### config.mk
export PLATFORM = ihp-sg13g2
export DESIGN_NAME = wishbone_fifo_device
export DESIGN_NICKNAME = d
export VERILOG_FILES = /design/src/rtl/wishbone_fifo_device.sv
export SDC_FILE = /design/constraint.sdc
export NUM_CORES = 1
export LEC_CHECK = 0
export ABC_CLOCK_PERIOD_IN_PS = 2750
export BUFFER_PORTS_ARGS = -buffer_cell sg13g2_buf_2
export CORE_ASPECT_RATIO = 0.8
export CORE_MARGIN = 20
export CORE_UTILIZATION = 60
export DETAILED_ROUTE_END_ITERATION = 8
export PLACE_DENSITY = 0.81
export SYNTH_ARGS = -nofsm -noshare
export SYNTH_HDL_FRONTEND = slang
export SYNTH_SLANG_ARGS = --single-unit
### constraint.sdc
create_clock -name clk_i -period 2.75 [get_ports clk_i]
set_clock_uncertainty 0.2 [all_clocks]
set_input_delay 0.1375 -clock clk_i [delete_from_list [all_inputs] [get_ports clk_i]]
set_output_delay 0.1375 -clock clk_i [all_outputs]
set_load 0.05 [all_outputs]
### src/rtl/wishbone_fifo_device.sv
// Wishbone classic device wrapping a FIFO: writes push, reads pop.
// Full/empty terminate with rty_o or err_o. Responses are registered, with optional wait states.
module wishbone_fifo_device #(
  parameter int unsigned DAT_WIDTH   = 8,
  parameter int unsigned DEPTH       = 16,
  parameter int unsigned WAIT_STATES = 0,
  parameter int unsigned FULL_IS_ERR = 0
) (
  input  logic                   clk_i,
  input  logic                   rst_i,
  input  logic                   cyc_i,
  input  logic                   stb_i,
  input  logic                   we_i,
  input  logic [DAT_WIDTH-1:0]   dat_i,
  output logic                   ack_o,
  output logic                   err_o,
  output logic                   rty_o,
  output logic [DAT_WIDTH-1:0]   dat_o,
  output logic [$clog2(DEPTH):0] level_o,
  output logic                   full_o,
  output logic                   empty_o
);

  localparam int unsigned PW = $clog2(DEPTH);
  localparam int unsigned LW = PW + 1;
  localparam logic [LW-1:0] LevelFull = LW'(DEPTH);
  localparam logic [3:0] CntInit = (WAIT_STATES == 0) ? 4'd0 : 4'(WAIT_STATES - 1);
  localparam bit UseErr = (FULL_IS_ERR != 0);

  typedef enum logic [1:0] {StIdle, StWait, StResp} state_e;

  state_e               r_state, w_state_next;
  logic [3:0]           r_cnt, w_cnt_next;
  logic                 r_we, w_we_next;
  logic                 r_ack, r_err, r_rty;
  logic                 w_ack_next, w_err_next, w_rty_next;
  logic [DAT_WIDTH-1:0] r_mem [DEPTH];
  logic [PW-1:0]        r_wr_ptr, r_rd_ptr;
  logic [LW-1:0]        r_level;
  logic                 w_req, w_enter, w_ok, w_full, w_empty, w_push, w_pop;

  assign w_req   = cyc_i & stb_i;
  assign w_full  = (r_level == LevelFull);
  assign w_empty = (r_level == '0);
  // r_ack is only ever high during the single RESP cycle.
  assign w_push  = r_ack & r_we;
  assign w_pop   = r_ack & ~r_we;

  always_comb begin
    w_state_next = r_state;
    w_cnt_next   = r_cnt;
    w_we_next    = r_we;
    w_enter      = 1'b0;
    case (r_state)
      StIdle: begin
        if (w_req) begin
          w_we_next = we_i;
          if (WAIT_STATES == 0) begin
            w_enter = 1'b1;
          end else begin
            w_state_next = StWait;
            w_cnt_next   = CntInit;
          end
        end
      end
      StWait: begin
        if (!w_req) begin
          w_state_next = StIdle;
        end else if (r_cnt == 4'd0) begin
          w_enter = 1'b1;
        end else begin
          w_cnt_next = r_cnt - 4'd1;
        end
      end
      StResp:  w_state_next = StIdle;
      default: w_state_next = StIdle;
    endcase
    if (w_enter) begin
      w_state_next = StResp;
    end
    // Termination is decided from the registered level as RESP is entered.
    w_ok       = w_we_next ? ~w_full : ~w_empty;
    w_ack_next = w_enter & w_ok;
    w_err_next = w_enter & ~w_ok & UseErr;
    w_rty_next = w_enter & ~w_ok & ~UseErr;
  end

  always_ff @(posedge clk_i) begin
    if (rst_i) begin
      r_state  <= StIdle;
      r_cnt    <= 4'd0;
      r_we     <= 1'b0;
      r_ack    <= 1'b0;
      r_err    <= 1'b0;
      r_rty    <= 1'b0;
      r_wr_ptr <= '0;
      r_rd_ptr <= '0;
      r_level  <= '0;
    end else begin
      r_state <= w_state_next;
      r_cnt   <= w_cnt_next;
      r_we    <= w_we_next;
      r_ack   <= w_ack_next;
      r_err   <= w_err_next;
      r_rty   <= w_rty_next;
      if (w_push) begin
        r_wr_ptr <= r_wr_ptr + PW'(1);
        r_level  <= r_level + LW'(1);
      end else if (w_pop) begin
        r_rd_ptr <= r_rd_ptr + PW'(1);
        r_level  <= r_level - LW'(1);
      end
    end
  end

  always_ff @(posedge clk_i) begin
    if (!rst_i && w_push) begin
      r_mem[r_wr_ptr] <= dat_i;
    end
  end

  assign ack_o   = r_ack;
  assign err_o   = r_err;
  assign rty_o   = r_rty;
  assign dat_o   = w_pop ? r_mem[r_rd_ptr] : '0;
  assign level_o = r_level;
  assign full_o  = w_full;
  assign empty_o = w_empty;

endmodule

== Word-level counts from Yosys, hierarchy flattened ==
Memories as Yosys holds them, arrays and structs flattened. A register that Yosys moved wholly into a read port is not among the register bits.
Cells that the tools add are included.
Widths: inputs -> output; s select.

* Output and inout port bits: 18
* Bits of input ports: 13
* Logic and storage cells: 60
* Bits in writable memories: 128
* Register bits: 22
* Memories: 1

{| class="wikitable"
|+ Memory list
! name !! words !! width !! rd ports !! clocked after Yosys merged registers in !! wr ports !! line !! source
|-
| r_mem || 16 || 8 || 1 || 1 || 1 || 37 || <nowiki>logic [DAT_WIDTH-1:0] r_mem [DEPTH];</nowiki>
|}

* Bitwise logic cells: 12
* Multiplexer cells: 17
* $add $sub $neg: 5
* Eq/ne operators: 5
* Reductions and logical operators: 11

{| class="wikitable"
|+ Operators by type and width
! operator !! number
|-
| $mux 5 || 2
|-
| $add 4x1->4 const B || 2
|-
| $mux 1 || 8
|-
| $mux 4 || 2
|-
| $mux 8 || 1
|-
| $not 1->1 || 7
|-
| $reduce_and 2->1 || 3
|-
| $add 5x1->5 const B || 1
|-
| $and 1x1->1 || 5
|-
| $eq 5x5->1 const B || 1
|-
| $logic_not 5->1 || 1
|-
| $sub 5x1->5 const B || 1
|-
| $logic_not 4->1 || 1
|-
| $mux 2 || 2
|-
| $ne 2x2->1 const B || 2
|-
| $pmux 2 s2 || 1
|-
| $sub 4x1->4 const B || 1
|-
| $ne 3x3->1 const B || 1
|-
| $reduce_and 3->1 || 1
|-
| $eq 2x1->1 const B || 1
|-
| $logic_not 2->1 || 1
|-
| $pmux 1 s2 || 1
|-
| $reduce_bool 2->1 || 1
|-
| $reduce_or 2->1 || 1
|-
| other kinds (2) || 2
|}

== Depth between registers and ports, before layout ==
* Word-level depth: 6
* Mapped depth: 7
* Gate-level depth less buffers: 5

== Least setup slack after synthesis ==
No wires, ideal clock.

* Kind: reg-to-output
* Start point: reg r_ack (netlist: ack_o)
* End point: out dat_o[0]
* Required time: 2.413 ns
* Path buffers: 2
* Setup slack: 1.158 ns
* Stages on the path, launching flop included: 6
* Arrival time: 1.254 ns
* Cells stage by stage: dfrbpq_1 -> buf_16 -> nor2b_2 -> nand2b_1 -> buf_1 -> o21ai_1

* Cells in the longest elaborated chain, start to end: 2

{| class="wikitable"
|+ Ends and longest elaborated chain
! what !! line !! source
|-
| start, declared || 35 || <nowiki>logic r_ack, r_err, r_rty;</nowiki>
|-
| start signal, assigned || 103 || <nowiki>r_ack <= w_ack_next;</nowiki>
|-
| $and 1x1->1 || 47 || <nowiki>assign w_pop = r_ack & ~r_we;</nowiki>
|-
| $mux 8 || 125 || <nowiki>assign dat_o = w_pop ? r_mem[r_rd_ptr] : '0;</nowiki>
|-
| end, declared || 18 || <nowiki>output logic [DAT_WIDTH-1:0] dat_o,</nowiki>
|}

Every way passes these cells.

==> impl_metrics.json <==
{
  "worstHoldStart": "r_mem[6][0]",
  "min_path_cells": 1,
  "final_cell_mix": "dfrbpq_1, tiehi, mux2_1",
  "p_leak_nw": 450,
  "placedInstanceArea_um2": 14000,
  "syn_to_final_growth_pct": 21.6,
  "core_area_um2": 21000,
  "cts_tree": "done",
  "grt_pass1_wl_um": 35700,
  "ioPinCount": 31,
  "r2r-end": "r_mem[10][1]",
  "place_congestion": 0.507,
  "fin_crit_ns": 2.29,
  "violations": "max-fanout violations",
  "comb_power_share_pct": 3.1,
  "place.detailed.hpwl_um": 15600,
  "hold_class": "register to register",
  "grtUsageTotal_pct": 8.82,
  "synth_top_area_share_pct": 56.4,
  "setup_violations": 0,
  "die_area_um2": 35000,
  "ys_warn_count": 1,
  "power_density_nw_per_um2": 361,
  "grt_pass1_vias": 5168,
  "grt_max_degree": 17,
  "fin_area_um2": 15700,
  "synth_area_leaders": "dfrbpq_1, mux2_1, o21ai_1, nand2b_1, a22oi_1",
  "worstMarginPinSlew_ns": 0.543,
  "path_max_fanout": 8,
  "n_fill_cell": 826,
  "initial_core_util_pct": 61.5,
  "wl_metal2_um": 12100,
  "h-tree-depth": 5,
  "reg2regPathDepth": 6,
  "synth_top_area_cell": "dfrbpq_1",
  "regArea_um2": 7300,
  "via_per_inst": 5.81,
  "wl_metal4_um": 541,
  "irDropWorstVdd_uv": 4170,
  "clk_pin_slew_ns": 0.02,
  "top_layer_used": "Metal5",
  "cp.required_ns": 2.41,
  "p_sw_w": 0.000893,
  "hold_viol": 0,
  "criticalPathCategory": "register to primary output",
  "power_w": 0.00568,
  "final_cells": 850,
  "layout-drive-gt1-share_pct": 10.5,
  "synth.avg_cell_area_um2": 21.1,
  "taps": 0,
  "switching_share_pct": 15.7,
  "outcome": "finished, violations left",
  "rsz0062_at_grt": "false",
  "startpoint_type": "register",
  "fin_setup_tns_ns": 0,
  "timing.final.crit_share_pct": 83.2,
  "syn_inst": 614,
  "seqPwrFrac_pct": 52.9,
  "totalWireLength_um": 22600,
  "wl_metal3_um": 9890,
  "synthFlopType": "dfrbpq_1",
  "antenna_found_initial": 0,
  "dr.pass1.iters": 4,
  "chipWidth_um": 204,
  "maxSlewViolCount": 0,
  "fin_util_pct": 74.8,
  "worst_setup_path_end_kind": "primary output",
  "diodes": 0,
  "internal_power_w": 0.00479,
  "vias": 4935,
  "fanout_violations": 1,
  "dp.cells": 778,
  "yosysSeqAreaShare_pct": 56.4,
  "layout.nets": 854,
  "ant_nets": 0,
  "cts.sinks": 149,
  "max_cap_violations": 0,
  "multiInputGateArea_um2": 4920,
  "arrival_ns": 1.95,
  "dieHeight_um": 171,
  "grt-ovfl-total": 0,
  "r2r_slack_ns": 0.84,
  "ys_ff_latch": 149,
  "p_clk_share_pct": 44.0,
  "r2r_start": "ack_o",
  "synth_cell_type_count": 35,
  "clock_latency_ns": 0.37,
  "slew_headroom_pct": 78.3,
  "cts_buffer_depth": 3,
  "synth_area_um2": 12900,
  "cts-resized-gates": 0,
  "wl_per_cell_um": 26.6,
  "drt_iter0_markers": 241,
  "hold_path_end": "r_mem[6][0]",
  "io_buffers": 29,
  "cts-root-buf": "buf_8",
  "drc_errors": 0,
  "numCtsBuffers": 49,
  "rows": 34,
  "max_clock_freq_mhz": 437
}
## cells by family (layout without fill, tap and decap cells)
logic type	after synthesis	in the layout	share of synthesized area, %
AND/OR/NAND/NOR	144	144	10.1
XOR/XNOR	15	15	1.68
buffers and inverters	69	157	5.45
flip-flops	149	149	56.4
AO/OA/AOI/OAI	104	104	7.74
multiplexers	131	131	18.5
other	2	150	0.112
## layout make-up
class | count | area share (%)
clock buffers | 49 | 9.56
flip-flops and latches | 149 | 46.4
clock inverters | 11 | 0.380
repair buffers | 92 | 5.27
multi-input cells | 394 | 31.3
inverters | 5 | 0.208
tie cells | 150 | 6.92
## worst max-delay path by stage
stage          startpoint           end  slack (ns)  depth (start not counted)
5_1_grt          register      dat_o[4]        0.35                          9
6_report         register      dat_o[4]        0.46                          9
3_3_place_gp        ack_o  r_mem[14][4]        0.89                          6
4_1_cts          register      dat_o[4]        0.48                          9
3_5_place_dp        ack_o  r_mem[10][7]        0.85                          6
2_1_floorplan       ack_o      dat_o[0]        1.16                          5
## metrics by stage
step	hold slack (ns)	setup WS, ns
2_1_floorplan	0.0670	1.16
3_3_place_gp	0.106	0.888
3_5_place_dp	0.107	0.853
4_1_cts	0.0975	0.477
5_1_grt	0.110	0.349
6_report	0.111	0.462
## metal layers
layer	vias to the layer above	track usage (%)
Metal2	2269	22.7
Metal3	106	13.7
Metal4	3	0.0389
Metal5	-	0
Metal1	2557	-
## cells in the mapped netlist, drive strengths merged, types with 6 or more instances
cell type,count
dfrbpq,149
mux2,130
o21ai,71
buf,64
nand2b,64
nor2,31
a22oi,30
nand2,13
nand3,13
xor2,8
xnor2,7
nor3,6
## worst max-delay path: stages (launching register included)
cell      delay, ns
dfrbpq_1       0.21
buf_1          0.18
buf_1          0.20
buf_1          0.20
buf_1          0.21
o21ai_1        0.13
a22oi_1        0.11
nand2_1        0.07
o21ai_1        0.10
buf_2          0.18
## power groups by stage
stage	clock [W]	combinational, W	sequential, W
floorplan	0	0.000116	0.00303
global placement	0	0.000154	0.00303
detailed placement	0	0.000157	0.00303
CTS	0.00251	0.000169	0.00300
global route	0.00261	0.000193	0.00301
finish	0.00250	0.000175	0.00301
## state kept, by name, summed over array words and instances (netlist names), named ones only
| register | count |
|---|---|
| ack_o | 1 |
| r_mem | 128 |
| r_rd_ptr | 4 |
| r_wr_ptr | 4 |
| level_o | 5 |
| rty_o | 1 |
| r_we | 1 |
| r_state | 1 |
## timing repair
action,CTS,global route
hold endpoints to repair,83,0
hold buffers,12,0
setup buffers,0,0
(Power assumes the default switching activity.)
